`config.mk`:
```
export PLATFORM = ihp-sg13g2
export DESIGN_NAME = control_plane_tdm
export DESIGN_NICKNAME = d
export VERILOG_FILES = /design/src/rtl/cp_pkg.sv /design/src/rtl/cp_slot_timer.sv /design/src/rtl/control_plane_tdm.sv
export SDC_FILE = /design/constraint.sdc
export NUM_CORES = 1
export LEC_CHECK = 0
export ABC_AREA = 1
export ABC_CLOCK_PERIOD_IN_PS = 1980
export BUFFER_PORTS_ARGS = -buffer_cell sg13g2_buf_2
export CAP_MARGIN = 10
export CELL_PAD_IN_SITES_DETAIL_PLACEMENT = 0
export CELL_PAD_IN_SITES_GLOBAL_PLACEMENT = 1
export CORE_MARGIN = 17
export CORE_UTILIZATION = 37
export DETAILED_ROUTE_END_ITERATION = 7
export PLACE_DENSITY = 0.86
export SLEW_MARGIN = 15
export SYNTH_ARGS = -nofsm -noshare
export SYNTH_HDL_FRONTEND = slang
export SYNTH_HIERARCHICAL = 1
export SYNTH_SLANG_ARGS = --single-unit
```
`constraint.sdc`:
```
create_clock -name clk -period 1.98 [get_ports clk]
set_input_delay 0.099 -clock clk [delete_from_list [all_inputs] [get_ports clk]]
set_output_delay 0.099 -clock clk [all_outputs]
set_load 0.01 [all_outputs]
```
`src/rtl/cp_pkg.sv`:
```
// Shared types for the TDM control plane: packet layout, response codes and tx FSM states.
package cp_pkg;

  localparam int CP_ID_W = 16;

  // Control packet: the ID_W parameter of control_plane_tdm must equal CP_ID_W.
  typedef struct packed {
    logic [CP_ID_W-1:0] dest;
    logic [CP_ID_W-1:0] src;
  } cp_pkt_t;

  localparam logic [CP_ID_W-1:0] RESP_GRANT = '1;
  localparam logic [CP_ID_W-1:0] RESP_DENY  = '0;

  typedef enum logic [2:0] {
    IDLE    = 3'd0,
    PING    = 3'd1,
    WAIT    = 3'd2,
    GRANTED = 3'd3,
    BACKOFF = 3'd4
  } cp_tx_state_e;

  // The response codes double as reserved source ids, so they can never start a ping.
  function automatic logic is_ping_src(input logic [CP_ID_W-1:0] src);
    return (src != RESP_DENY) && (src != RESP_GRANT);
  endfunction

endpackage

```
`src/rtl/cp_slot_timer.sv`:
```
// Control-plane slot ring timer: cycle-within-slot counter and 1..max_node slot number.
module cp_slot_timer #(
  parameter int ID_W        = 16,
  parameter int SLOT_CYCLES = 3,
  parameter int CYC_W       = $clog2(SLOT_CYCLES)
) (
  input  logic            clk,
  input  logic            rst_n,
  input  logic [ID_W-1:0] node_id,
  input  logic [ID_W-1:0] max_node,
  output logic [CYC_W-1:0] cyc,
  output logic [ID_W-1:0] slot,
  output logic            own_slot,
  output logic            slot_wrap
);

  assign slot_wrap = (cyc == CYC_W'(SLOT_CYCLES - 1));
  assign own_slot  = (slot == node_id);

  // NOTE: sequential state uses non-blocking assignments so every register samples pre-edge values.
  always_ff @(posedge clk or negedge rst_n) begin
    if (!rst_n) begin
      cyc  <= '0;
      slot <= ID_W'(1);
    end else if (slot_wrap) begin
      cyc  <= '0;
      slot <= (slot >= max_node) ? ID_W'(1) : slot + ID_W'(1);
    end else begin
      cyc <= cyc + CYC_W'(1);
    end
  end

endmodule

```
`src/rtl/control_plane_tdm.sv`:
```
// TDM control-plane arbiter: pings a destination in the own slot with timed retry,
// answers pings from other nodes, and drives data-plane and GPP gating flags.
module control_plane_tdm
  import cp_pkg::*;
#(
  parameter int ID_W          = CP_ID_W,
  parameter int SLOT_CYCLES   = 3,
  parameter int RESP_TIMEOUT  = 8,
  parameter int MAX_RETRY     = 3,
  parameter int BACKOFF_SLOTS = 1,
  parameter int TRF_MIN_SLOTS = 2
) (
  input  logic              clk,
  input  logic              rst_n,
  input  logic [ID_W-1:0]   node_id,
  input  logic [ID_W-1:0]   max_node,
  input  logic [2*ID_W-1:0] control_rx_packet,
  input  logic              tx_pending,
  input  logic [ID_W-1:0]   tx_dest_id,
  input  logic              data_tx_complete_flag,
  input  logic              data_rx_complete_flag,
  input  logic              gpp_rtr_cp,
  output logic [2*ID_W-1:0] control_tx_packet,
  output logic [ID_W-1:0]   data_rx_node_id,
  output logic              data_tx_flag,
  output logic              data_rx_flag,
  output logic              tx_fail,
  output logic              gpp_trf_cp
);

  localparam int CYC_W   = $clog2(SLOT_CYCLES);
  localparam int RETRY_W = (MAX_RETRY < 2) ? 1 : $clog2(MAX_RETRY + 1);
  localparam int WAIT_W  = (RESP_TIMEOUT < 2) ? 1 : $clog2(RESP_TIMEOUT + 1);
  localparam int BO_W    = (BACKOFF_SLOTS < 2) ? 1 : $clog2(BACKOFF_SLOTS + 1);

  logic [CYC_W-1:0] cyc;
  logic [ID_W-1:0]  slot;
  logic             own_slot;
  logic             slot_wrap;

  cp_slot_timer #(
    .ID_W        (ID_W),
    .SLOT_CYCLES (SLOT_CYCLES),
    .CYC_W       (CYC_W)
  ) u_slot_timer (
    .clk       (clk),
    .rst_n     (rst_n),
    .node_id   (node_id),
    .max_node  (max_node),
    .cyc       (cyc),
    .slot      (slot),
    .own_slot  (own_slot),
    .slot_wrap (slot_wrap)
  );

  // ---------------- Rx side: answer pings addressed to this node ----------------
  cp_pkt_t rx_pkt;
  cp_pkt_t resp_pkt;
  logic    resp_valid;
  logic    rx_ping;
  logic    rx_grant;
  logic    rx_resp;

  assign rx_pkt   = control_rx_packet;
  assign rx_ping  = (rx_pkt.dest == node_id) && is_ping_src(rx_pkt.src);
  // resp_valid marks a ping in the previous cycle, so back-to-back pings lose.
  assign rx_grant = rx_ping && !data_rx_flag && !gpp_rtr_cp && !resp_valid;
  assign rx_resp  = (rx_pkt.dest == node_id) && !is_ping_src(rx_pkt.src);

  always_ff @(posedge clk or negedge rst_n) begin
    if (!rst_n) begin
      resp_valid      <= 1'b0;
      resp_pkt        <= '0;
      data_rx_flag    <= 1'b0;
      data_rx_node_id <= '0;
    end else begin
      resp_valid    <= rx_ping;
      resp_pkt.dest <= rx_pkt.src;
      resp_pkt.src  <= rx_grant ? RESP_GRANT : RESP_DENY;
      if (rx_grant) begin
        data_rx_flag    <= 1'b1;
        data_rx_node_id <= rx_pkt.src;
      end else if (data_rx_complete_flag) begin
        data_rx_flag <= 1'b0;
      end
    end
  end

  // ---------------- Tx FSM: ping, wait, retry with backoff ----------------
  cp_tx_state_e         state, state_n;
  logic [RETRY_W-1:0]   retry_cnt, retry_n;
  logic [WAIT_W-1:0]    wait_cnt, wait_n;
  logic [BO_W-1:0]      bo_cnt, bo_n;
  logic                 tx_flag_n;
  logic                 fail_n;
  logic                 ping_fire;
  cp_pkt_t              ping_pkt;

  assign ping_fire = (state == PING) && tx_pending && own_slot && !resp_valid;

  always_comb begin
    ping_pkt.dest = tx_dest_id;
    ping_pkt.src  = node_id;
    control_tx_packet = '0;
    if (resp_valid)     control_tx_packet = resp_pkt;
    else if (ping_fire) control_tx_packet = ping_pkt;
  end

  // NOTE: every always_comb output gets a default first, so no path can infer a latch.
  always_comb begin
    state_n   = state;
    retry_n   = retry_cnt;
    wait_n    = wait_cnt;
    bo_n      = bo_cnt;
    tx_flag_n = data_tx_flag;
    fail_n    = 1'b0;
    unique case (state)
      IDLE: begin
        if (own_slot && tx_pending && !data_tx_flag) state_n = PING;
      end
      PING: begin
        if (!tx_pending) begin
          state_n = IDLE;
          retry_n = '0;
        end else if (ping_fire) begin
          state_n = WAIT;
          wait_n  = WAIT_W'(1);
        end
      end
      WAIT: begin
        if (rx_resp && rx_pkt.src == RESP_GRANT) begin
          state_n   = GRANTED;
          tx_flag_n = 1'b1;
          retry_n   = '0;
        end else if (rx_resp || wait_cnt == WAIT_W'(RESP_TIMEOUT)) begin
          if (retry_cnt == RETRY_W'(MAX_RETRY - 1)) begin
            fail_n  = 1'b1;
            retry_n = '0;
            state_n = IDLE;
          end else begin
            retry_n = retry_cnt + RETRY_W'(1);
            bo_n    = '0;
            state_n = (BACKOFF_SLOTS == 0) ? IDLE : BACKOFF;
          end
        end else begin
          wait_n = wait_cnt + WAIT_W'(1);
        end
      end
      GRANTED: begin
        if (data_tx_complete_flag) begin
          tx_flag_n = 1'b0;
          state_n   = IDLE;
        end
      end
      BACKOFF: begin
        // An own slot counts as skipped only if its first cycle was seen here.
        if (!tx_pending) begin
          state_n = IDLE;
          retry_n = '0;
        end else if (own_slot && slot_wrap && bo_cnt >= BO_W'(BACKOFF_SLOTS)) begin
          state_n = IDLE;
        end else if (own_slot && cyc == '0) begin
          bo_n = bo_cnt + BO_W'(1);
        end
      end
      default: state_n = IDLE;
    endcase
  end

  always_ff @(posedge clk or negedge rst_n) begin
    if (!rst_n) begin
      state        <= IDLE;
      retry_cnt    <= '0;
      wait_cnt     <= '0;
      bo_cnt       <= '0;
      data_tx_flag <= 1'b0;
      tx_fail      <= 1'b0;
    end else begin
      state        <= state_n;
      retry_cnt    <= retry_n;
      wait_cnt     <= wait_n;
      bo_cnt       <= bo_n;
      data_tx_flag <= tx_flag_n;
      tx_fail      <= fail_n;
    end
  end

  // ---------------- GPP transfer window ----------------
  // Free slots before the own slot; a borrow out of ID_W+1 bits means wrap by max_node.
  logic [ID_W:0] free_raw;
  logic [ID_W:0] free_slots;

  always_comb begin
    free_raw   = {1'b0, node_id} - {1'b0, slot} - (ID_W+1)'(1);
    free_slots = free_raw;
    if (free_raw[ID_W]) free_slots = free_raw + {1'b0, max_node};
    if (own_slot)       free_slots = '0;
  end

  always_ff @(posedge clk or negedge rst_n) begin
    if (!rst_n) begin
      gpp_trf_cp <= 1'b0;
    end else begin
      gpp_trf_cp <= (state == IDLE) && !data_tx_flag &&
                    (free_slots >= (ID_W+1)'(TRF_MIN_SLOTS));
    end
  end

endmodule

```
==> metrics.md, run 1 <==
| Metric | Value |
|---|---|
| Failing checks | fanout limit, setup timing |
| Sequential area share after synthesis | 0.350 |
| Initial core utilization | 0.378 |
| Slew HR | 0.833 |
| TritonRoute pass-1 iters | 4 |
| Distinct cells, synth | 29 |
| Num CTS Buffers | 17 |
| Post-Syn Nets | 853 |
| Clk root buf | buf_8 |
| Max-fanout violation count | 1 |
| Power density over cell area | just over 400 nW/µm² |
| Min Tclk post-route | between 2 and 2.5 ns |
| Share of the synthesized area in the top cell type | 0.350 |
| Pint | 0.00385 W |
| Full die area | around 37000 µm² |
| Switching share of total power | 0.264 |
| Largest net degree at the start of global routing | 17 |
| Crit Path Category | reg -> reg |
| Fin crit share | 1.18 |
| Core box area | approximately 24000 µm² |
| Worst r2r src | u_slot_timer/slot[0]$_DFFE_PN1P_ |
| Max VDD drop | ~0.023 V |
| Final-stage net count | 1142 |
| Cell with the most instances after synthesis | nand2_1 |
| Clock network fraction of total power | 0.331 |
| Tapcell count | 0 |
| Skew final | between 0.005 and 0.006 ns |
| 1st-iter DRT viols | 262 |
| Ports | ~140 |
| Fin Hold WS | 0.0527 ns |
| Reg power frac | 0.373 |
| FF+latch area | roughly 3200 µm² |
| Slowest cell delay on critical path | between 0.15 and 0.2 ns |
| Max-Cap Viols | 0 |
| Metal2 WL | 11700 µm |
| Reg2reg end | gpp_trf_cp$_DFF_PN0_ |
| Dpl cells | between 1000 and 1500 |
| Syn Inst Count | between 700 and 800 |
| Arrival time worst endpoint | approximately 2.5 ns |
| Fill cell count | 1487 |
| CTS tree | done |
| Worst r2r path cells | 25 |
| Final setup viols | 20 |
| Worst Hold Class | in -> async |
| Post-Syn Area | a little over 9000 µm² |
| Vias | 5538 |
| Predominant post-synthesis flop cell | dfrbpq_1 |
| R2R Setup Slk | -0.36 ns |
| PnR worst setup slack | -0.356 ns |
| Avg Cell Area, Syn | about 12 µm² |
| Area grow syn2layout | 36.2% |
| Worst path slowest cell | dfrbpq_2 |
| H-tree level count | 4 |
| Diode count | 0 |
| HPWL Detailed | around 19000 µm |
| Worst Path Max Fanout | 2 |
| Least-Margin Pin Slew | ~0.42 ns |
| Vias/cell | 5.18 |
| Cell Rows | 41 |
| CP Launch Type | flip-flop |
| Multi-input logic area | between 5000 and 6000 µm² |
| Req. time, crit path | around 2.2 ns |
| Die Y | approximately 190 µm |
| P_leak | between 800 and 900 nW |
| Critical Path End Type | flip-flop |
| Routed Metal4 length | 530 µm |
| Slew Limit Fails | 0 |
| First-pass GRT wire length | around 36000 µm |
| Fmax | between 0.4 and 0.5 GHz |
| Die Width | 192 µm |
| Drt total wl | ~23000 µm |
| Crit. Startpoint | u_slot_timer/slot[0]$_DFFE_PN1P_ |
| CTS Buffer Depth | 2 |
| Vias in the first global route | 5885 |
| Number of synthesized register bits | 66 |
| # port buffers | approximately 140 |
| Unrepaired setup endpoints after global routing | yes |
| Ys Warns | 4 |
| Total Routing Usage GR | 0.0850 |
| Worst-Skew Late Latency | a little under 0.3 ns |
| GRT overflow | 0 |
| Routability Congestion | 0.570 |
| Drt wl/cell | 21.4 µm |
| Clk sinks | 66 |
| Area contributors post-synth | dfrbpq_1 (35%), nand2_1 (13%), inv_1 (7.8%) |
| Post-synth top area cell | dfrbpq_1 |
| Share of cells above drive strength 1 | 0.197 |
| Initial antenna violation count | 0 |
| Setup TNS | -0.855 ns |
| Number of non-filler instances in the completed layout | approximately 1100 |
| Routed Antenna Nets | 0 |
| Status | complete, but fails checks |
| Crit path capture | gpp_trf_cp$_DFF_PN0_ |
| Switch Pwr | approximately 0.0014 W |
| Remaining DRCs | 0 |
| Final Hold Vio Count | 0 |
| Clk slew on worst S/H paths | around 0.030 ns |
| Logic pwr share | 0.295 |
| Most frequent cells after synthesis | nand2_1 (164), inv_1 (133), nor2_1 (67) |
| Routed length on Metal3 | between 10000 and 15000 µm |
repair_timing:
item	in CTS	in global routing
pin swaps	11	15
setup buffers	7	4
endpoints found under the setup margin	33	33
resized for setup	9	10
hold buffers	18	0
hold endpoints to repair	18	0
metal layers:
layer / part of all wire / up-vias / track usage
Metal1: - / 3077 / -
Metal2: 0.51 / 2382 / 0.198
Metal3: 0.46 / 76 / 0.146
Metal4: 0.023 / 3 / 0.000725
Metal5: 0.00031 / - / 0
worst min path at each step:
stage / start / endpoint
after global routing: rst_n / data_rx_node_id[9]$_DFFE_PN0P_
final: rst_n / data_rx_node_id[9]$_DFFE_PN0P_
after global placement: control_rx_packet[8] / resp_pkt[24]$_DFF_PN0_
after CTS: rst_n / data_rx_node_id[9]$_DFFE_PN0P_
after floorplan: control_rx_packet[0] / resp_pkt[16]$_DFF_PN0_
after detailed placement: control_rx_packet[8] / resp_pkt[24]$_DFF_PN0_
final cells by class:
class                           instances  area share
Clock inverter                         14     0.00606
Timing Repair Buffer                  284       0.206
Inverter                              135      0.0593
Sequential cell                        66       0.257
Multi-Input combinational cell        552       0.411
Clock buffer                           18      0.0602
critical path: cells and delay by family (launching register included):
family	cells	cell delay (ns)
xor gates and xnor gates	1	0.09
DFF	1	0.19
and+or+nand+nor	18	1.46
AOI/OAI and AO/OA	3	0.30
buffers and inverters	3	0.17
placed cells by master, fill, tap and decap left out, drive strengths merged:
master	synthesis	routed
a221oi	3	3
dfrbpq	66	66
nor2b	11	11
o21ai	65	65
nand2b	22	22
dlygate4sd3	0	18
and3	2	2
buf	14	284
nor2	70	70
inv	135	149
xor2	17	17
and4	1	1
nor3	15	15
a22oi	14	14
and2	4	4
nand4	19	19
nor4	11	11
nand2	187	187
nand3	39	39
nand3b	6	6
xnor2	46	46
a21oi	20	20
kinds of logic (layout without fill, tap and decap cells):
logic type / Yosys count / count (layout) / synth area share
buf+inv: 149 / 451 / 0.0938
compound gates: 102 / 102 / 0.105
simple gates: 387 / 387 / 0.352
xor+xnor: 63 / 63 / 0.0991
flops: 66 / 66 / 0.350
stage by stage:
stage          setup slack, ns   util  instance area, µm²  power, W
2_1_floorplan           -0.155      -                9240   0.00287
3_3_place_gp            -0.281  0.461               11200   0.00340
3_5_place_dp            -0.372  0.461               11200   0.00342
4_1_cts                 -0.322  0.512               12500   0.00522
5_1_grt                 -0.568  0.515               12600   0.00551
6_report                -0.356  0.515               12600   0.00523
power groups by stage:
stage | Clock, W | Combinational (W) | Sequential (W)
3_3_place_gp | 0 | 0.00144 | 0.00196
5_1_grt | 0.00181 | 0.00174 | 0.00196
6_report | 0.00173 | 0.00154 | 0.00195
2_1_floorplan | 0 | 0.000883 | 0.00199
4_1_cts | 0.00176 | 0.00150 | 0.00195
3_5_place_dp | 0 | 0.00145 | 0.00197
registers in the layout, indices dropped and copies added, names as in the netlist:
register           count
state                  3
bo_cnt                 1
wait_cnt               4
data_rx_node_id       16
resp_valid             1
data_rx_flag           1
gpp_trf_cp             1
data_tx_flag           1
retry_cnt              2
tx_fail                1
resp_pkt              17
u_slot_timer/slot     16
u_slot_timer/cyc       2
No activity file was read; power rests on OpenSTA's default activity.
==> inputs of run 2 (changes only) <==
--- a/config.mk
+++ b/config.mk
@@ -14,5 +14,5 @@
 export CORE_MARGIN = 17
-export CORE_UTILIZATION = 37
+export CORE_UTILIZATION = 30
 export DETAILED_ROUTE_END_ITERATION = 7
-export PLACE_DENSITY = 0.86
+export PLACE_DENSITY = 0.73
 export SLEW_MARGIN = 15
--- a/constraint.sdc
+++ b/constraint.sdc
@@ -3,2 +3,2 @@
 set_output_delay 0.099 -clock clk [all_outputs]
-set_load 0.01 [all_outputs]
+set_load 0.05 [all_outputs]
==> run 2 against run 1 <==
  * The run still ends with fanout limit, setup timing unresolved
  * Clock skew grew 0.0036 ns
  * Combinational power grew 6%
  * Die area grew 19%
  * Sequential share of layout area shrank 0.77 points
  * Sequential cell count is the same
  * Critical endpoint unchanged
  * Largest power group unchanged
==> metrics.md, run 2 (synthesis results as in run 1) <==
| Metric | Value |
|---|---|
| Largest net degree at the start of global routing | 17 (unchanged) |
| Die Y | 209 µm (+9.1%) |
| Die Width | 209 µm (+9.1%) |
| Drt wl/cell | 22.0 µm (+2.8%) |
| Slowest cell delay on critical path | 0.19 ns (about the same) |
| Cell mode on critical path | nand2_2 |
| Max VDD drop | 0.00815 V (-65%) |
| Unrepaired setup endpoints after global routing | yes |
| Most common cell after layout, fill and taps aside | nand2_1 |
| Fmax | 0.437 GHz (+2.1%) |
| Crit Path Category | reg -> reg |
| # port buffers | 137 (unchanged) |
| Final setup viols | 17 (-15%) |
| Req. time, crit path | 2.16 ns (about the same) |
| Initial core utilization | 0.311 (-0.0677) |
| R2R Setup Slk | -0.31 ns (+0.05 ns) |
| TritonRoute pass-1 iters | 4 (unchanged) |
| HPWL Detailed | 19900 µm (+5.8%) |
| FF+latch area | 3240 µm² (+0.11%) |
| Worst r2r path cells | 26 (+4.0%) |
| CTS tree | done |
| Worst Path Max Fanout | 2 (unchanged) |
| Vias | 5574 (+0.65%) |
| Ports | 138 (unchanged) |
| Remaining DRCs | 0 (unchanged) |
| Core box area | 29700 µm² (+22%) |
| Fill cell count | 1895 (+27%) |
| Status | complete, but fails checks |
| Clk slew on worst S/H paths | 0.03 ns (about the same) |
| Routed Metal4 length | 163 µm (-69%) |
| Reg2reg end | gpp_trf_cp$_DFF_PN0_ |
| First-pass GRT wire length | 37400 µm (+3.1%) |
| Worst-Skew Late Latency | 0.29 ns (about the same) |
| Routed length on Metal3 | 11300 µm (+6.4%) |
| PnR worst setup slack | -0.308 ns (+0.0471 ns) |
| Worst Hold Class | in -> async |
| Least-Margin Pin Slew | 0.407 ns (-0.0113 ns) |
| Num CTS Buffers | 17 (unchanged) |
| Full die area | 43900 µm² (+19%) |
| Fin crit share | 1.16 (-0.0238) |
| 1st-iter DRT viols | 209 (-20%) |
| H-tree level count | 4 (unchanged) |
| Clk sinks | 66 (unchanged) |
| Max-fanout violation count | 1 (unchanged) |
| Crit. Startpoint | u_slot_timer/slot[0]$_DFFE_PN1P_ |
| Worst r2r src | u_slot_timer/slot[0]$_DFFE_PN1P_ |
| Cell Rows | 45 (+9.8%) |
| Power density over cell area | 411 nW/µm² (-1.2%) |
| Biggest regs | resp_pkt x17, data_rx_node_id x16, u_slot_timer/slot x16 |
| Vias/cell | 5.11 (-1.3%) |
| Diode count | 0 (unchanged) |
| Total Routing Usage GR | 0.0736 (-0.0114) |
| Tapcell count | 0 (unchanged) |
| Critical Path End Type | flip-flop |
| Min Tclk post-route | 2.29 ns (-0.0471 ns) |
| Arrival time worst endpoint | 2.46 ns (-0.05 ns) |
| Routability Congestion | 0.564 (-1.0%) |
| P_leak | 1120 nW (+39%) |
| Area grow syn2layout | 40.6% |
| Slew Limit Fails | 0 (unchanged) |
| Multi-input logic area | 5160 µm² (-0.25%) |
| Max-Cap Viols | 0 (unchanged) |
| GRT overflow | 0 (unchanged) |
| Vias in the first global route | 5862 (-0.39%) |
| Skew final | 0.00923 ns (+0.00364 ns) |
| CP Launch Type | flip-flop |
| Slew HR | 0.838 (+0.00453) |
| Final-stage net count | 1163 (+1.8%) |
| Pwr Total | 0.00533 W (+2.0%) |
| Share of cells above drive strength 1 | 0.195 (-0.00197) |
| Register bank with the most flops | resp_pkt |
| Failing checks | fanout limit, setup timing |
| Number of flip-flops in the largest register | 17 (unchanged) |
| Max Used Layer | Metal4 |
| Initial antenna violation count | 0 (unchanged) |
| Worst path slowest cell | dfrbpq_2 |
| CTS Buffer Depth | 2 (unchanged) |
| Final Hold Vio Count | 0 (unchanged) |
| Final Util | 0.437 (-0.0787) |
| Routed Antenna Nets | 0 (unchanged) |
| Drt total wl | 23900 µm (+4.8%) |
| Pre-CTS WS | -0.325 ns (+0.0473 ns) |
| Most frequent cells in the layout | nand2_1 (160), inv_1 (146), buf_1 (135) |
| Metal2 WL | 12500 µm (+6.7%) |
| Clk root buf | buf_8 |
==> run 2: power by group <==
group          internal [W]  switching (W)
Clock               0.00123       0.000509
Sequential          0.00191      0.0000493
Combinational      0.000786       0.000847
==> run 2: cell type report <==
class / instances / area share
sequential: 66 / 0.250
inverter: 135 / 0.0576
clock inverter: 14 / 0.00587
multi-input combinational: 552 / 0.398
timing repair buffer: 305 / 0.231
clock buffer: 18 / 0.0583
==> run 2: what timing repair did <==
item	in CTS	in global routing
cloned	0	0
endpoints found under the hold margin	21	0
setup endpoints to repair	34	33
setup buffers	4	10
hold buffers	18	0
pin swaps	13	12
resized for setup	53	8
==> run 2: metal layers <==
layer   vias up  track usage
Metal3       49        0.125
Metal4        0            0
Metal2     2406        0.175
Metal5        -            0
Metal1     3119            -
==> run 2: how the worst max path moves through the flow <==
stage,to,slack (ns)
final,gpp_trf_cp$_DFF_PN0_,-0.31
after global routing,gpp_trf_cp$_DFF_PN0_,-0.60
after CTS,gpp_trf_cp$_DFF_PN0_,-0.33
after detailed placement,gpp_trf_cp$_DFF_PN0_,-0.32
after global placement,gpp_trf_cp$_DFF_PN0_,-0.26
after floorplan,gpp_trf_cp$_DFF_PN0_,-0.16
==> run 2: through the flow <==
step / TNS [ns] / hold slack (ns) / area [µm²] / cells
2_1_floorplan: -0.155 / 0.131 / 9240 / 767
3_3_place_gp: -0.261 / 0.195 / 11400 / 1027
3_5_place_dp: -0.325 / 0.198 / 11400 / 1027
4_1_cts: -1.34 / 0.0505 / 12900 / 1081
5_1_grt: -5.02 / 0.0474 / 13000 / 1090
6_report: -0.559 / 0.0576 / 13000 / 1090
==> run 2: worst max-delay path: cells and delay by family (launching register included) <==
family | cells | cell delay (ns)
xor gates and xnor gates | 1 | 0.09
and+or+nand+nor | 19 | 1.46
DFF | 1 | 0.19
buffers and inverters | 3 | 0.13
AOI/OAI and AO/OA | 3 | 0.30
==> inputs of run 3 (changes only) <==
PLACE_DENSITY = not set   (was 0.73)
PLACE_DENSITY_LB_ADDON = 0.1   (was not set)
==> run 3 against run 2 <==
  * The run still ends with fanout limit, setup timing unresolved
  * Maximum frequency is 4.3% lower
  * Via count is 3.1% higher
  * Non-clock buffer count is 1 lower
  * Critical endpoint unchanged
  * Hold slack worse by 0.0069 ns
  * Global-route usage is 0.30 points higher
  * Worst setup slack worse by 0.10 ns
  * Die area stayed put
  * Total power is 1.2% lower
  * Critical path depth stayed put
  * Cell area is 0.53% lower
  * Clock skew is 0.0013 ns higher
  * Sequential power hardly changed
==> metrics.md, run 3 (synthesis results as in run 1) <==
| Metric | Value |
|---|---|
| Fill cell count | 1962 (+3.5%) |
| Final instance area | 12900 µm² (-0.53%) |
| Crit Path Category | reg -> reg |
| Clk slew on worst S/H paths | 0.03 ns (about the same) |
| Remaining DRCs | 0 (unchanged) |
| GRT overflow | 0 (unchanged) |
| Core box area | 29700 µm² (unchanged) |
| Fmax | 0.418 GHz (-4.3%) |
| Vias/cell | 5.28 (+3.2%) |
| Pwr Total | 0.00527 W (-1.2%) |
| PnR worst setup slack | -0.412 ns (-0.104 ns) |
| Most frequent cells in the layout | nand2_1 (161), inv_1 (146), buf_1 (128) |
| CP Launch Type | flip-flop |
| Failing checks | fanout limit, setup timing |
| H-tree level count | 4 (unchanged) |
| Routed Antenna Nets | 0 (unchanged) |
| Final-stage net count | 1162 (-0.086%) |
| Clk sinks | 66 (unchanged) |
| Clk root buf | buf_8 |
| Tapcell count | 0 (unchanged) |
| Worst-Skew Late Latency | 0.29 ns (about the same) |
| CTS tree | done |
| Num CTS Buffers | 17 (unchanged) |
| Routability Congestion | 0.565 (+0.16%) |
| HPWL Detailed | 21400 µm (+7.4%) |
| Final Hold Vio Count | 0 (unchanged) |
| Largest net degree at the start of global routing | 17 (unchanged) |
| Drt wl/cell | 23.1 µm (+5.0%) |
| Slew HR | 0.829 (-0.00865) |
| Worst Hold Class | in -> async |
| First-pass GRT wire length | 39500 µm (+5.5%) |
| Die Width | 209 µm (unchanged) |
| Power density over cell area | 408 nW/µm² (-0.71%) |
| Total Routing Usage GR | 0.0766 (+0.00300) |
| Arrival time worst endpoint | 2.56 ns (+0.10 ns) |
| Vias in the first global route | 6148 (+4.9%) |
| Min Tclk post-route | 2.39 ns (+0.104 ns) |
| Biggest regs | resp_pkt x17, data_rx_node_id x16, u_slot_timer/slot x16 |
| Max-fanout violation count | 1 (unchanged) |
| Max-Cap Viols | 0 (unchanged) |
| Critical Path End Type | flip-flop |
| Req. time, crit path | 2.15 ns (about the same) |
| Cell Rows | 45 (unchanged) |
| Area grow syn2layout | 39.8% |
| Fin crit share | 1.21 (+0.0525) |
| Share of cells above drive strength 1 | 0.201 (+0.00569) |
| Diode count | 0 (unchanged) |
| Fin Hold WS | 0.0507 ns (-0.00688 ns) |
| # port buffers | 137 (unchanged) |
| Initial core utilization | 0.311 (unchanged) |
| Least-Margin Pin Slew | 0.429 ns (+0.0217 ns) |
| Register bank with the most flops | resp_pkt |
| Die Y | 209 µm (unchanged) |
| Final setup viols | 6 (-11) |
| Slew Limit Fails | 0 (unchanged) |
| Worst Path Max Fanout | 3 (+1) |
| Initial antenna violation count | 0 (unchanged) |
| Skew final | 0.0106 ns (+0.00132 ns) |
| Post-DP Area | 11400 µm² (about the same) |
| Max VDD drop | 0.00418 V (-49%) |
| Status | complete, but fails checks |
| Number of flip-flops in the largest register | 17 (unchanged) |
| Unrepaired setup endpoints after global routing | yes |
| Ports | 138 (unchanged) |
| P_leak | 1110 nW (-0.96%) |
| TritonRoute pass-1 iters | 4 (unchanged) |
| Drt total wl | 25100 µm (+4.9%) |
| Most common cell after layout, fill and taps aside | nand2_1 |
| Vias | 5745 (+3.1%) |
| Full die area | 43900 µm² (unchanged) |
| 1st-iter DRT viols | 272 (+30%) |
| Final Util | 0.434 (-0.00232) |
| CTS Buffer Depth | 2 (unchanged) |
## run 3: where the power goes
part,switching (W),internal (W),total [W]
sequential,0.0000554,0.00191,0.00196
clock,0.000501,0.00123,0.00174
combinational,0.000833,0.000735,0.00157
total,0.00139,0.00388,0.00527
## run 3: repair_timing
action                     CTS  global route
setup buffers               12             4
pin swaps                    7             7
setup endpoints to repair   34            37
hold buffers                18             0
hold endpoints to repair    18             0
resized for setup           48             2
## run 3: worst max-delay path, cell delays in order, from the launching register on
cell	delay, ns
dfrbpq_2	0.19
inv_4	0.03
inv_4	0.02
nand2_2	0.04
o21ai_1	0.16
nand2_2	0.08
nand3_1	0.07
nand3_1	0.08
buf_4	0.09
nand2_2	0.04
nand3_1	0.14
nand2_2	0.06
nand2_2	0.06
o21ai_1	0.12
nand3_1	0.15
nand2_2	0.06
nand3_1	0.09
buf_1	0.11
nand2_2	0.05
xnor2_1	0.09
nand3_1	0.12
nand2_1	0.06
nand3_1	0.11
nor2b_2	0.06
nand3_1	0.09
nand2_2	0.04
a21oi_2	0.04
## run 3: cell type report
| type | instances | area, µm² | area share |
|---|---|---|---|
| flip-flops and latches | 66 | 3240 | 0.251 |
| inverters | 135 | 751 | 0.0582 |
| repair buffers | 304 | 2920 | 0.227 |
| clock buffers | 18 | 757 | 0.0586 |
| clock inverters | 14 | 76.2 | 0.00590 |
| multi-input cells | 552 | 5160 | 0.400 |
## run 3: per-layer routing
metal / GRT usage / up-vias / wire [µm]
Metal4: 0 / 0 / 228
Metal5: 0 / - / 0
Metal3: 0.134 / 50 / 11700
Metal2: 0.177 / 2574 / 13200
Metal1: - / 3121 / -
## run 3: through the flow
stage | setup TNS [ns] | std cells | setup slack [ns]
floorplan | -0.155 | 767 | -0.155
finish | -0.432 | 1089 | -0.412
global route | -6.61 | 1089 | -0.678
global placement | -0.386 | 1024 | -0.386
CTS | -1.47 | 1085 | -0.396
detailed placement | -0.425 | 1024 | -0.425
## run 3: worst paths after layout
path                                                    endpoint  depth (start not counted)                             start  slack, ns
max in group asynchronous       u_slot_timer/slot[9]$_DFFE_PN0P_                          4                             rst_n       1.34
worst min register to register                 tx_fail$_DFF_PN0_                          1          retry_cnt[0]$_DFFE_PN0P_       0.26
worst max-delay path                        gpp_trf_cp$_DFF_PN0_                         26  u_slot_timer/slot[0]$_DFFE_PN1P_      -0.41
min in group clk                            state[2]$_DFFE_PN0P_                          5                        tx_pending       0.10
worst max register to register              gpp_trf_cp$_DFF_PN0_                         26  u_slot_timer/slot[0]$_DFFE_PN1P_      -0.41
worst min-delay path             data_rx_node_id[12]$_DFFE_PN0P_                          1                             rst_n       0.05
